[src/rtl/matmul_pkg.sv]
// Shared types and helpers for the matmul result-drain path: FSM state type,
// index-width calculation and signed saturation limits for a given output width.
package matmul_pkg;

  typedef enum logic {DRAIN_IDLE, DRAIN_STREAM} drain_state_t;

  // One spare bit so the index can count one past the last element without wrapping.
  function automatic int idx_w(input int m, input int n);
    return $clog2(m * n) + 1;
  endfunction

  function automatic logic signed [63:0] sat_hi(input int out_w);
    return (64'sd1 <<< (out_w - 1)) - 64'sd1;
  endfunction

  function automatic logic signed [63:0] sat_lo(input int out_w);
    return -(64'sd1 <<< (out_w - 1));
  endfunction

endpackage

[src/rtl/matmul_result_drain_acc_saturate.sv]
// Combinational width converter for one accumulator element: sign-extends when
// widening, clamps to the signed output range when narrowing and flags the clamp.
module acc_saturate
  import matmul_pkg::*;
#(
  parameter int ACC_W = 32,
  parameter int OUT_W = 32
) (
  input  logic [ACC_W-1:0] acc,
  output logic [OUT_W-1:0] res,
  output logic             sat
);

  generate
    if (OUT_W >= ACC_W) begin : g_extend
      assign res = OUT_W'($signed(acc));
      assign sat = 1'b0;
    end else begin : g_clamp
      localparam logic signed [ACC_W-1:0] HI = ACC_W'(sat_hi(OUT_W));
      localparam logic signed [ACC_W-1:0] LO = ACC_W'(sat_lo(OUT_W));

      always_comb begin
        res = acc[OUT_W-1:0];
        sat = 1'b0;
        if ($signed(acc) > HI) begin
          res = HI[OUT_W-1:0];
          sat = 1'b1;
        end else if ($signed(acc) < LO) begin
          res = LO[OUT_W-1:0];
          sat = 1'b1;
        end
      end
    end
  endgenerate

endmodule

[src/rtl/matmul_result_drain.sv]
// Snapshots the final MxN accumulator matrix and streams it row-major on an
// AXI4-Stream master, converting each element to the signed output width.
module matmul_result_drain
  import matmul_pkg::*;
#(
  parameter int ACC_W = 32,
  parameter int OUT_W = 32,
  parameter int M     = 2,
  parameter int N     = 2
) (
  input  logic                              clk,
  input  logic                              rst_n,
  input  logic                              start,
  input  logic [M-1:0][N-1:0][ACC_W-1:0]    C,
  output logic                              busy,
  output logic                              snap_done,
  output logic [OUT_W-1:0]                  m_axis_tdata,
  output logic                              m_axis_tvalid,
  input  logic                              m_axis_tready,
  output logic                              m_axis_tlast,
  output logic                              done,
  output logic                              sat_flag
);

  localparam int NUM   = M * N;
  localparam int IDX_W = idx_w(M, N);

  drain_state_t     state, state_nxt;
  logic [IDX_W-1:0] idx, idx_inc;
  logic [ACC_W-1:0] c_flat [NUM];
  logic [ACC_W-1:0] shadow [NUM];
  logic [NUM-1:0]   elem_sat;
  logic [OUT_W-1:0] elem_unused [NUM];
  logic [ACC_W-1:0] conv_in;
  logic [OUT_W-1:0] conv_out;
  logic             conv_sat_unused;
  logic             capture, advance, finish, is_last;

  // Saturation detectors see C directly so sat_flag is ready with the snapshot;
  // only their sat bits are consumed.
  for (genvar i = 0; i < M; i++) begin : g_row
    for (genvar j = 0; j < N; j++) begin : g_col
      assign c_flat[i*N+j] = C[i][j];
      acc_saturate #(.ACC_W(ACC_W), .OUT_W(OUT_W)) u_detect (
        .acc (C[i][j]),
        .res (elem_unused[i*N+j]),
        .sat (elem_sat[i*N+j])
      );
    end
  end

  // tdata is registered, so the converter looks one element ahead: C[0][0] on
  // capture, the next shadow element on each handshake.
  always_comb begin
    idx_inc = idx + 1'b1;
    conv_in = c_flat[0];
    if (state == DRAIN_STREAM) begin
      for (int k = 0; k < NUM; k++) begin
        if (idx_inc == IDX_W'(k)) conv_in = shadow[k];
      end
    end
  end

  acc_saturate #(.ACC_W(ACC_W), .OUT_W(OUT_W)) u_conv (
    .acc (conv_in),
    .res (conv_out),
    .sat (conv_sat_unused)
  );

  assign is_last = (idx == IDX_W'(NUM - 1));

  always_comb begin
    state_nxt = state;
    capture   = 1'b0;
    advance   = 1'b0;
    finish    = 1'b0;
    case (state)
      DRAIN_IDLE: begin
        if (start) begin
          capture   = 1'b1;
          state_nxt = DRAIN_STREAM;
        end
      end
      DRAIN_STREAM: begin
        if (m_axis_tvalid && m_axis_tready) begin
          advance = 1'b1;
          if (is_last) begin
            finish    = 1'b1;
            state_nxt = DRAIN_IDLE;
          end
        end
      end
      default: state_nxt = DRAIN_IDLE;
    endcase
  end

  always_ff @(posedge clk or negedge rst_n) begin
    if (!rst_n) state <= DRAIN_IDLE;
    else        state <= state_nxt;
  end

  always_ff @(posedge clk or negedge rst_n) begin
    if (!rst_n) begin
      busy          <= 1'b0;
      snap_done     <= 1'b0;
      done          <= 1'b0;
      m_axis_tvalid <= 1'b0;
      m_axis_tlast  <= 1'b0;
      m_axis_tdata  <= '0;
      sat_flag      <= 1'b0;
      idx           <= '0;
    end else begin
      snap_done     <= capture;
      done          <= finish;
      busy          <= (state_nxt == DRAIN_STREAM);
      m_axis_tvalid <= (state_nxt == DRAIN_STREAM);
      if (capture) begin
        idx          <= '0;
        m_axis_tlast <= 1'(NUM == 1);
        m_axis_tdata <= conv_out;
        sat_flag     <= |elem_sat;
      end else if (advance) begin
        idx          <= idx_inc;
        m_axis_tlast <= (idx_inc == IDX_W'(NUM - 1));
        if (!finish) m_axis_tdata <= conv_out;
      end
    end
  end

  always_ff @(posedge clk or negedge rst_n) begin
    if (!rst_n) begin
      for (int k = 0; k < NUM; k++) shadow[k] <= '0;
    end else if (capture) begin
      for (int k = 0; k < NUM; k++) shadow[k] <= c_flat[k];
    end
  end

endmodule

[config.mk]
export PLATFORM = asap7
export DESIGN_NAME = matmul_result_drain
export DESIGN_NICKNAME = d
export VERILOG_FILES = /design/src/rtl/matmul_pkg.sv /design/src/rtl/matmul_result_drain_acc_saturate.sv /design/src/rtl/matmul_result_drain.sv
export SDC_FILE = /design/constraint.sdc
export NUM_CORES = 1
export LEC_CHECK = 0
export BUFFER_PORTS_ARGS = -buffer_cell BUFx2_ASAP7_75t_R
export CAP_MARGIN = 10
export CORE_MARGIN = 1.5
export CORE_UTILIZATION = 40
export CORNER = BC
export DETAILED_ROUTE_END_ITERATION = 16
export GPL_TIMING_DRIVEN = 0
export HOLD_SLACK_MARGIN = 15.0
export PLACE_DENSITY = 0.64
export SETUP_SLACK_MARGIN = 20.0
export SLEW_MARGIN = 10
export SYNTH_ARGS = -nofsm -noshare
export SYNTH_HDL_FRONTEND = slang
export SYNTH_SLANG_ARGS = --single-unit
export TNS_END_PERCENT = 10
[constraint.sdc]
# times in ps, capacitances in fF
create_clock -name clk -period 290 [get_ports clk]
set_input_delay 29 -clock clk [delete_from_list [all_inputs] [get_ports clk]]
set_output_delay 29 -clock clk [all_outputs]
set_load 1 [all_outputs]
After elaboration in Yosys (flattened, before gate mapping)
Cells that the tools add are included.
{"block": "classes", "bitwise_logic": 1, "n_addsub": 1, "reduce_logical": 4, "n_eq_ne": 5, "mux": 22}
{"cell": "$mux 32", "n": 8}
{"cell": "$mux 1", "n": 11}
{"cell": "$eq 3x2->1 const B", "n": 3}
{"cell": "$mux 3", "n": 2}
{"cell": "$add 3x1->3 const B", "n": 1}
{"cell": "$eq 3x1->1 const B", "n": 1}
{"cell": "$logic_not 3->1", "n": 1}
{"cell": "$ne 2x2->1 const B", "n": 1}
{"cell": "$pmux 1 s2", "n": 1}
{"cell": "$reduce_and 2->1", "n": 1}
{"cell": "$reduce_bool 2->1", "n": 1}
{"cell": "$logic_and 1x1->1", "n": 1}
{"cell": "$not 1->1", "n": 1}
{"block": "word_totals", "output_inout_bits": 38, "input_bits": 132, "regBits": 167, "elab_cells": 43}

Logic depth before layout (Yosys ltp)
Gate-level depths: netlist of the first run.
{"block": "logic_depth", "word_depth": 10, "depth_mapped": 8, "depth_no_buf": 5}

By module
A second synthesis of the first run with hierarchy kept.
{"block": "unflattened", "hier_cells": 1171, "area_unflattened_um2": 155.496}
{"mod": "matmul_result_drain", "cells_per_inst": 1001, "seq_area_each_um2": 63.685, "n_inst": 1, "area_each_um2": 143.248}
{"mod": "acc_saturate", "cells_per_inst": 34, "seq_area_each_um2": 0.000, "n_inst": 5, "area_each_um2": 2.449}

Least setup slack after synthesis of the first run
OpenSTA, ideal clock, no wires.
{"block": "synth_timing", "path_type": "flip-flop to flip-flop", "startpoint": "register idx[0]", "endpoint": "register m_axis_tdata[1]", "required_time_ps": 284.1, "path_stages_with_launch": 8, "synth_period_minus_slack_ps": 186.6, "path_slack_ps": 103.4, "t_arrival_ps": 180.6, "path_cell_list": "DFFASRHQNx1 > BUFx6f > INVx4 > OA21x2 > BUFx2 > OA211x2 > OR4x1 > OA211x2"}
{"block": "synth_between", "elab_chain_len": 10, "word_cells_on_any_way": 19, "cone_classes": "add/sub: 1; eq/ne: 5; mux: 11; reduce/logical: 2"}
{"item": "start: declaration", "line": "matmul_result_drain.sv:29", "rtl": "logic [IDX_W-1:0] idx, idx_inc;"}
{"item": "start signal: assignment", "line": "matmul_result_drain.sv:123", "rtl": "idx <= idx_inc;"}
{"item": "$add 3x1->3", "line": "matmul_result_drain.sv:55", "rtl": "idx_inc = idx + 1'b1;"}
{"item": "$logic_not 3->1", "line": "matmul_result_drain.sv:59", "rtl": "if (idx_inc == IDX_W'(k)) conv_in = shadow[k];"}
{"item": "$mux 32 (4 in series)", "line": "matmul_result_drain.sv:59"}
{"item": "$mux 32", "line": "matmul_result_drain.sv:57", "rtl": "if (state == DRAIN_STREAM) begin"}
{"item": "$mux 32", "line": "matmul_result_drain.sv:125", "rtl": "if (!finish) m_axis_tdata <= conv_out;"}
{"item": "$mux 32", "line": "matmul_result_drain.sv:122", "rtl": "end else if (advance) begin"}
{"item": "$mux 32", "line": "matmul_result_drain.sv:117", "rtl": "if (capture) begin"}
{"item": "end signal: assignment", "line": "matmul_result_drain.sv:120", "rtl": "m_axis_tdata <= conv_out;"}
{"item": "end signal: assignment", "line": "matmul_result_drain.sv:125"}
{"item": "end: declaration", "line": "matmul_result_drain.sv:17", "rtl": "output logic [OUT_W-1:0] m_axis_tdata,"}
Parallel ways exist; a longest one is shown, timed or not. The select of a mux whose other input is x is not followed.
A chain may end at the register's enable or synchronous reset.

==> impl_metrics.env, run 1 <==
export IMPL_skew_ps=5.092
export IMPL_timing_rr_start="m_axis_tvalid"
export IMPL_ys_seq_elements=167
export IMPL_crit_end="shadow[113]"
export IMPL_m2_length_um=1448
export IMPL_clkPwrFrac_pct=15.6
export IMPL_die_area_sq_um=446.0
export IMPL_ys_types=27
export IMPL_timing_hold_ws_ps=15.40
export IMPL_final_nets=1861
export IMPL_fmax_mhz=4452
export IMPL_synthFlopType="DFFASRHQNx1"
export IMPL_crit_path_max_fanout=10
export IMPL_relSlewSlack_pct=41.75
export IMPL_cts_buffers=17
export IMPL_cap_violations=0
export IMPL_synthTopCellsByArea="DFFASRHQNx1 48%, AO21x1 11%, AND3x1 6.5%"
export IMPL_wl_m4_um=477
export IMPL_clk_latency_ps=66
export IMPL_worst_pin_slew_ps=186.4
export IMPL_num_vias=12530
export IMPL_synth_common_cells="167 x DFFASRHQNx1, 164 x AO21x1, 133 x INVx1"
export IMPL_drt_first_pass_iters=4
export IMPL_synth_top_area_cell="DFFASRHQNx1"
export IMPL_clock_sinks=167
export IMPL_power_frac_comb_pct=52.8
export IMPL_die_y_um=21.12
export IMPL_grt_pass1_wl_um=5986
export IMPL_highest_layer="M7"
export IMPL_finalCritPeriodShare_pct=77.46
export IMPL_synth_top_area_share_pct=48.21
export IMPL_grt_max_degree=66
export IMPL_grt_overflow_total=0
export IMPL_die_w_um=21.12
export IMPL_hold_class="in -> async"
export IMPL_cts_reportedPaths_clkPinSlew_ps=13
export IMPL_cts_resized=0
export IMPL_cp_arrival_ps=274
export IMPL_seqPwrFrac_pct=31.6
export IMPL_num_io_pins=170
export IMPL_floorplan_initialDensity_pct=40.73
export IMPL_area_delta_synth_final_pct=46.66
export IMPL_dr_first_iter_drc_count=265
export IMPL_power_leakage_nw=95.70
export IMPL_tns_ps=0
export IMPL_startpoint="m_axis_tvalid"
export IMPL_viasPerCell=6.686
export IMPL_n_antenna_cell=0
export IMPL_status="finished clean"
export IMPL_r2r_end="shadow[113]"
export IMPL_htreeDepth=4
export IMPL_power_switching_w=0.001926
export IMPL_multi_input_area_sq_um=54.73
export IMPL_cts_tree="done"
export IMPL_synth_area_sq_um=131.3
export IMPL_port_buffers=167
export IMPL_wl_m3_um=2017
export IMPL_async_flop_share_pct=100.0
export IMPL_rows=66
export IMPL_root_buffer="BUFx4"
export IMPL_internal_power_w=0.003385
export IMPL_hpwlAfterDp_um=2760
export IMPL_n_fill_cell=1721
export IMPL_track_usage_pct=10.53
export IMPL_r2r_setup_slack_ps=65
export IMPL_power_density_nw_per_um2=27580
export IMPL_drive_above_1_share_pct=46.67
export IMPL_grt_setup_unrepaired="false"
export IMPL_peakVddDrop_mv=9.235
export IMPL_post_route_min_period_ps=224.6
export IMPL_crit_type="reg -> reg"
export IMPL_drc_errors=0
export IMPL_cts_buffer_depth=2
export IMPL_ant_nets=0
export IMPL_globalplace_congestion=0.5654
export IMPL_cp_required_ps=339
export IMPL_critical_path_startpoint_type="flop"
export IMPL_grt_pass1_vias=10930
export IMPL_syn_inst=955
export IMPL_setup_violations=0
export IMPL_final_max_slew_viol_count=0
export IMPL_post_drt_wl_per_cell_um=2.181
export IMPL_synth_seq_area_share_pct=48.21
export IMPL_wl_um=4088
export IMPL_cp_end_kind="flop"
export IMPL_seqCellArea_sq_um=63.31
export IMPL_synth_warnings=1
export IMPL_core_sq_um=322.4
export IMPL_utilization_pct=59.74
export IMPL_p_sw_share_pct=36.27
export IMPL_avgSynthCellArea_sq_um=0.1375
export IMPL_hold_violations=0
export IMPL_reg2reg_depth=7
export IMPL_cts_setup_buffers=0
export IMPL_yosysMostFrequentCell="DFFASRHQNx1"
==> power by group through the flow <==
stage / registers, W / logic (W) / clock network (W)
floorplan: 0.00168 / 0.00207 / 0
global placement: 0.00170 / 0.00251 / 0
detailed placement: 0.00170 / 0.00253 / 0
CTS: 0.00168 / 0.00273 / 0.000832
global route: 0.00170 / 0.00291 / 0.000854
finish: 0.00168 / 0.00280 / 0.000829
==> cell usage in the layout, fill, tap and decap left out, drive strengths merged, types with 2 or more instances in the layout <==
master       n
OA22        32
DFFASRHQN  167
OR4         32
AOI21       33
AND2         2
AND3        98
OA211       64
INV        142
OA21         2
OR3         33
BUF        695
CKINVDC      6
NOR2        33
NAND2       67
AO21       164
TIEHI      167
==> flip-flops by register name, indices dropped and copies added, names as in the netlist <==
register,count
m_axis_tlast,1
m_axis_tdata,32
idx,3
done,1
shadow,128
m_axis_tvalid,1
snap_done,1
==> layout make-up <==
cell class	count	area share, %
plain buffers	86	3.717
well taps	132	1.999
tie cells	168	3.816
inverters	136	3.127
clock buffers	20	2.112
flip-flops and latches	167	32.87
multi-input cells	564	28.42
clock inverters	12	1.363
repair buffers	589	22.57
==> worst min path at each step <==
stage | start | depth (start not counted) | end | slack (ps)
finish | rst_n | 5 | shadow[9] | 15
global route | C[19] | 4 | m_axis_tdata[19] | 15
CTS | C[54] | 3 | shadow[86] | -15
detailed placement | shadow[87] | 2 | shadow[87] | 48
global placement | shadow[40] | 2 | shadow[40] | 48
floorplan | rst_n | 0 | done | 12
==> timing repair <==
action	4_1_cts	5_1_grt
hold endpoints to repair	212	60
hold buffers	292	128
setup endpoints to repair	0	0
==> kinds of logic after synthesis <==
group / Yosys count / synth area share [%]
buf+inv: 222 / 10.04
flops: 167 / 48.21
compound gates: 297 / 23.43
simple gates: 267 / 18.25
other cells: 2 / 0.06662
==> metal layers <==
metal / track usage (%) / vias up
M1: - / 4624
M2: 24.26 / 6783
M3: 21.56 / 981
M4: 2.541 / 137
M5: 2.868 / 2
M6: 0.02756 / 2
M7: 0.08759 / -
==> metrics by stage <==
step / std cells / power (W) / cell area (sq um) / setup WS (ps)
floorplan: 1121 / 0.003742 / 138.6 / 103.4
global placement: 1420 / 0.004212 / 154.6 / 38.07
detailed placement: 1422 / 0.004229 / 155.3 / 76.38
CTS: 1746 / 0.005243 / 183.2 / 72.64
global route: 1874 / 0.005465 / 192.6 / 63.73
finish: 1874 / 0.005312 / 192.6 / 65.36
==> critical path: stages, from the launching register on <==
cell         delay [ps]
DFFASRHQNx1          59
NAND2x1              26
INVx2                13
BUFx2                30
BUFx2                34
NOR2x1               14
AO21x1               14
BUFx2                13
(Power assumes the default switching activity.)
==> inputs of run 2 (changes only) <==
--- a/config.mk
+++ b/config.mk
@@ -13,7 +13,7 @@
 export DETAILED_ROUTE_END_ITERATION = 16
 export GPL_TIMING_DRIVEN = 0
 export HOLD_SLACK_MARGIN = 15.0
-export PLACE_DENSITY = 0.64
+export PLACE_DENSITY = 0.66
 export SETUP_SLACK_MARGIN = 20.0
 export SLEW_MARGIN = 10
 export SYNTH_ARGS = -nofsm -noshare
==> constraint.sdc (replaced) <==
# times in ps, capacitances in fF
create_clock -name clk -period 200 [get_ports clk]
set_input_delay 20 -clock clk [delete_from_list [all_inputs] [get_ports clk]]
set_output_delay 20 -clock clk [all_outputs]
set_load 1 [all_outputs]
==> run 2 against run 1 <==
  * The flow now finishes with violations (setup timing)
  * Critical endpoint is now m_axis_tdata[20]
  * Utilization increased by 2.4 points
  * Cell area increased by 4.1%
  * Largest cell class unchanged
  * Largest power group unchanged
  * Sequential cell count unchanged
  * Die area unchanged
  * Routed wire length increased by 6.3%
  * Count of clock-buffer cells in the layout decreased by 1
  * Hold slack improved by 2.6 ps
==> impl_metrics.env, run 2 (synthesized netlist as in run 1, its figures left out) <==
export IMPL_status="finished, violations left"
export IMPL_failed_checks="setup timing"
export IMPL_crit_type="reg -> reg"
export IMPL_slowest_delay_ps=58
export IMPL_crit_cells=7
export IMPL_core_sq_um=322.4
export IMPL_viasPerCell=6.670
export IMPL_root_buffer="BUFx4"
export IMPL_tns_ps=-1.679
export IMPL_grt_pass1_vias=11040
export IMPL_track_usage_pct=10.39
export IMPL_post_drt_wl_per_cell_um=2.188
export IMPL_cpMostUsedCell="BUFx6f"
export IMPL_crit_slowest_cell="DFFASRHQNx1"
export IMPL_finalNonFillerCells=1986
export IMPL_worst_pin_slew_ps=144.1
export IMPL_grt_setup_unrepaired="true"
export IMPL_crit_path_max_fanout=10
export IMPL_wl_um=4346
export IMPL_finalWorstSetupSlack_ps=-0.9912
export IMPL_final_max_slew_viol_count=0
export IMPL_cp_end_kind="flop"
export IMPL_finalCritPeriodShare_pct=100.5
export IMPL_skew_ps=5.120
export IMPL_peakVddDrop_mv=13.31
export IMPL_die_w_um=21.12
export IMPL_multi_input_area_sq_um=54.79
export IMPL_cp_top_family="flip-flops"
export IMPL_num_vias=13250
export IMPL_hold_violations=0
export IMPL_min_from="C[0]"
export IMPL_drc_errors=0
export IMPL_n_antenna_cell=0
export IMPL_cp_arrival_ps=260
export IMPL_drt_first_pass_iters=4
export IMPL_cts_reportedPaths_clkPinSlew_ps=14
export IMPL_clk_latency_ps=67
export IMPL_holdPathEnd="m_axis_tdata[0]"
export IMPL_floorplan_initialDensity_pct=40.73
export IMPL_ant_nets=0
export IMPL_grt_pass1_wl_um=5940
export IMPL_num_io_pins=170
export IMPL_setup_violations=5
export IMPL_drive_above_1_share_pct=49.95
export IMPL_die_y_um=21.12
export IMPL_final_nets=1974
export IMPL_layout_common_cells="738 x BUFx2, 167 x DFFASRHQNx1, 167 x TIEHIx1"
export IMPL_dr_first_iter_drc_count=254
export IMPL_reg2reg_depth=7
export IMPL_place_inst=1422
export IMPL_final_common_cell="BUFx2"
export IMPL_hpwlAfterDp_um=2711
export IMPL_relSlewSlack_pct=54.97
export IMPL_n_fill_cell=1703
export IMPL_path_cells="INVx2, AND2x4, AOI21x1, BUFx6f, BUFx6f, OR4x1, OA211x2"
export IMPL_critPathBufInv=3
export IMPL_area_delta_synth_final_pct=52.67
export IMPL_cts_tree="done"
export IMPL_utilization_pct=62.18
export IMPL_die_area_sq_um=446.0
export IMPL_grt_overflow_total=0
export IMPL_hold_class="in -> reg"
export IMPL_r2r_end="m_axis_tdata[20]"
export IMPL_port_buffers=167
export IMPL_clock_sinks=167
export IMPL_power_density_nw_per_um2=38160
export IMPL_top_register="shadow"
export IMPL_rows=66
export IMPL_critical_path_startpoint_type="flop"
export IMPL_cts_buffers=17
export IMPL_largest_reg_flops=128
export IMPL_htreeDepth=4
export IMPL_r2r_setup_slack_ps=-1
export IMPL_cts_buffer_depth=2
export IMPL_fmax_mhz=4975
export IMPL_cap_violations=0
export IMPL_power_leakage_nw=100.4
export IMPL_timing_rr_start="m_axis_tvalid"
export IMPL_grt_max_degree=70
export IMPL_seqCellArea_sq_um=63.31
export IMPL_cp_required_ps=259
export IMPL_post_place_ws_ps=-13.19
export IMPL_hold_depth=5
export IMPL_post_route_min_period_ps=201.0
export IMPL_globalplace_congestion=0.5746
export IMPL_largest_registers="shadow: 128 flops, m_axis_tdata: 32 flops, idx: 3 flops"
run 2: changes by cell type in the layout (fill, tap and decap cells not counted), sizes merged:
cell,before,now
INV,142,147
CKINVDC,6,1
BUF,695,807
run 2: worst min-delay path: cells and delay by family:
family / cells / cell delay [ps]
buf+inv: 4 / 52
compound gates: 1 / 22
run 2: worst max path at each step:
stage                       endpoint           from  slack, ps
floorplan            m_axis_tdata[1]         idx[0]         14
global placement           snap_done          rst_n        -42
global route        m_axis_tdata[18]  m_axis_tvalid         -7
detailed placement  m_axis_tdata[19]  m_axis_tvalid        -13
finish              m_axis_tdata[20]  m_axis_tvalid         -1
CTS                 m_axis_tdata[31]         idx[0]        0.8
run 2: report_power, final:
group	internal, W	total, W	switching, W
combinational	0.00218	0.00412	0.00194
clock	0.000554	0.00109	0.000535
sequential	0.00214	0.00244	0.000303
run 2: layout make-up:
| type | instances | area share [%] |
|---|---|---|
| inverter | 136 | 3.004 |
| timing repair buffer | 702 | 25.89 |
| buffer | 86 | 4.124 |
| clock buffer | 19 | 1.833 |
| clock inverter | 12 | 0.6546 |
| tap | 132 | 1.920 |
| tie | 168 | 3.666 |
| multi-input combinational | 564 | 27.33 |
| sequential | 167 | 31.58 |
run 2: per-layer routing:
layer / vias up / routed length, um / track usage [%] / share of wire [%]
M1: 4849 / - / - / -
M2: 7180 / 1461 / 23.64 / 34
M3: 1083 / 2238 / 21.68 / 51
M4: 135 / 499 / 2.678 / 11
M5: 0 / 146 / 2.540 / 3.4
M6: 0 / 0 / 0 / 0
M7: - / 0 / 0 / 0
run 2: metrics by stage:
step	hold slack [ps]	area, sq um	power (W)
3_5_place_dp	35.68	155.3	0.006131
6_report	17.95	200.5	0.007650
5_1_grt	16.19	200.5	0.007862
3_3_place_gp	39.38	154.6	0.006107
2_1_floorplan	3.097	138.6	0.005434
4_1_cts	-21.26	182.8	0.007444
run 2: what timing repair did:
item	in CTS	in global routing
hold endpoints to repair	277	125
gates cloned	0	1
pin swaps	3	2
setup endpoints to repair	102	150
setup buffers	6	2
resized for setup	22	21
hold buffers	293	231
==> inputs of run 3 (changes only) <==
==> constraint.sdc (replaced) <==
# times in ps, capacitances in fF
create_clock -name clk -period 180 [get_ports clk]
set_input_delay 18 -clock clk [delete_from_list [all_inputs] [get_ports clk]]
set_output_delay 18 -clock clk [all_outputs]
set_load 1 [all_outputs]
==> run 3 against run 2 <==
  * Die area unchanged
  * Sequential share of layout area down 0.41 points
  * The run still ends with setup timing unresolved
  * Total power rose by 13%
  * Via count is 0.28% lower
  * Sequential cell count stayed put
  * Clock power up 14%
==> impl_metrics.env, run 3 (synthesized netlist as in run 1, its figures left out) <==
export IMPL_critical_path_startpoint_type="flop"
export IMPL_core_sq_um=322.4
export IMPL_final_common_cell="BUFx2"
export IMPL_grt_overflow_total=0
export IMPL_area_delta_synth_final_pct=54.65
export IMPL_grt_pass1_wl_um=6002
export IMPL_clkPwrFrac_pct=14.3
export IMPL_setup_violations=69
export IMPL_cap_violations=0
export IMPL_grt_setup_unrepaired="true"
export IMPL_hpwlAfterDp_um=2733
export IMPL_root_buffer="BUFx4"
export IMPL_cp_required_ps=238
export IMPL_cp_arrival_ps=260
export IMPL_cpMostUsedCell="BUFx3"
export IMPL_clk_latency_ps=66
export IMPL_die_area_sq_um=446.0
export IMPL_die_w_um=21.12
export IMPL_highest_layer="M7"
export IMPL_place_area_sq_um=155.3
export IMPL_skew_ps=5.505
export IMPL_n_antenna_cell=0
export IMPL_rows=66
export IMPL_tns_ps=-706.9
export IMPL_finalCritPeriodShare_pct=112.6
export IMPL_ant_nets=0
export IMPL_worst_pin_slew_ps=153.6
export IMPL_final_nets=1972
export IMPL_drt_first_pass_iters=4
export IMPL_final_area_sq_um=203.1
export IMPL_n_fill_cell=1619
export IMPL_finalNonFillerCells=1985
export IMPL_grt_pass1_vias=11210
export IMPL_p_sw_share_pct=36.49
export IMPL_viasPerCell=6.655
export IMPL_place_inst=1422
export IMPL_wl_um=4374
export IMPL_die_y_um=21.12
export IMPL_hold_class="in -> reg"
export IMPL_cts_reportedPaths_clkPinSlew_ps=13
export IMPL_grt_max_degree=70
export IMPL_power_density_nw_per_um2=42540
export IMPL_drive_above_1_share_pct=50.67
export IMPL_timing_hold_ws_ps=16.54
export IMPL_failed_checks="setup timing"
export IMPL_fmax_mhz=4933
export IMPL_dr_first_iter_drc_count=316
export IMPL_drc_errors=0
export IMPL_cts_tree="done"
export IMPL_layout_common_cells="715 x BUFx2, 167 x DFFASRHQNx1, 167 x TIEHIx1"
export IMPL_finalWorstSetupSlack_ps=-22.72
export IMPL_largest_registers="shadow: 128 flops, m_axis_tdata: 32 flops, idx: 3 flops"
export IMPL_num_io_pins=170
export IMPL_status="finished, violations left"
export IMPL_largest_reg_flops=128
export IMPL_slowest_delay_ps=45
export IMPL_post_drt_wl_per_cell_um=2.204
export IMPL_cts_buffer_depth=2
export IMPL_htreeDepth=4
export IMPL_cts_buffers=17
export IMPL_wl_m4_um=527
export IMPL_port_buffers=167
export IMPL_power_switching_w=0.003152
export IMPL_wl_m3_um=2226
export IMPL_final_max_slew_viol_count=0
export IMPL_power_total_w=0.008638
export IMPL_floorplan_initialDensity_pct=40.73
export IMPL_num_vias=13210
export IMPL_path_cells="BUFx6f, BUFx3, AND3x2, BUFx3, AO21x1, OR4x1, OA211x2"
export IMPL_power_frac_comb_pct=54.0
export IMPL_hold_violations=0
export IMPL_cp_end_kind="flop"
export IMPL_post_route_min_period_ps=202.7
export IMPL_power_leakage_nw=102.9
export IMPL_seqPwrFrac_pct=31.7
export IMPL_track_usage_pct=10.45
export IMPL_top_register="shadow"
export IMPL_peakVddDrop_mv=16.20
export IMPL_globalplace_congestion=0.5722
export IMPL_internal_power_w=0.005486
export IMPL_m2_length_um=1441
export IMPL_clock_sinks=167
export IMPL_crit_slowest_cell="DFFASRHQNx1"
export IMPL_crit_path_max_fanout=10
export IMPL_crit_type="reg -> reg"
export IMPL_relSlewSlack_pct=51.99
[run 3: cell types whose count changed in the layout (fill, tap and decap cells not counted)]
cell / before / now
INVx4: 4 / 0
BUFx12: 1 / 0
BUFx2: 738 / 715
BUFx6f: 20 / 21
BUFx8: 0 / 1
CKINVDCx6p67: 0 / 1
BUFx3: 22 / 36
BUFx12f: 1 / 5
NOR2x1: 33 / 19
INVx5: 5 / 8
CKINVDCx5p33: 1 / 3
INVx3: 3 / 2
NOR2x2: 0 / 14
BUFx4f: 5 / 7
[run 3: repair_timing]
action	4_1_cts	5_1_grt
pin swaps	6	10
gates cloned	1	1
setup endpoints to repair	165	160
endpoints found under the hold margin	264	118
hold buffers	293	227
setup buffers	6	3
gates resized for setup	74	16
[run 3: worst max-delay path, delay by kind of cell, from the launching register on]
family	cells	cell delay, ps
AOI/OAI and AO/OA	2	43
buffers and inverters	3	57
and+or+nand+nor	2	45
DFF	1	45
[run 3: through the flow]
step                worst slack (ps)  utilization (%)
global placement              -57.54            47.97
global route                  -26.77            62.99
CTS                           -18.76            57.60
floorplan                     -5.628                -
finish                        -22.72            62.99
detailed placement            -34.07            48.18
[run 3: layer usage]
metal | up-vias | track usage, %
M7 | - | 0
M6 | 2 | 0
M5 | 6 | 2.868
M4 | 152 | 2.242
M3 | 1142 | 21.97
M2 | 7062 | 23.69
M1 | 4846 | -
[run 3: power by group through the flow]
stage	Combinational (W)	Clock [W]	Sequential (W)
2_1_floorplan	0.00334	0	0.00270
3_3_place_gp	0.00404	0	0.00275
3_5_place_dp	0.00407	0	0.00274
4_1_cts	0.00443	0.00124	0.00273
5_1_grt	0.00484	0.00128	0.00277
6_report	0.00467	0.00124	0.00273
[run 3: path summary, 6_finish.rpt]
path / start / end / slack (ps) / cells past startpoint
hold reg to reg: shadow[56] / shadow[56] / 48 / 2
max in group asynchronous: rst_n / idx[1] / 100 / 6
min in group asynchronous: rst_n / shadow[4] / 20 / 6
setup / recovery: idx[0] / m_axis_tdata[9] / -23 / 7
setup reg to reg: idx[0] / m_axis_tdata[9] / -23 / 7
hold / removal: C[62] / shadow[94] / 17 / 6
[run 3: final cells by class]
cell class / count / area (sq um) / share of cell area [%]
plain buffers: 86 / 9.156 / 4.509
clock buffers: 19 / 3.616 / 1.781
clock inverters: 13 / 2.172 / 1.070
inverters: 136 / 6.036 / 2.972
multi-input cells: 564 / 55.61 / 27.38
flip-flops and latches: 167 / 63.31 / 31.17
well taps: 132 / 3.849 / 1.895
tie cells: 168 / 7.348 / 3.619
repair buffers: 700 / 51.98 / 25.60
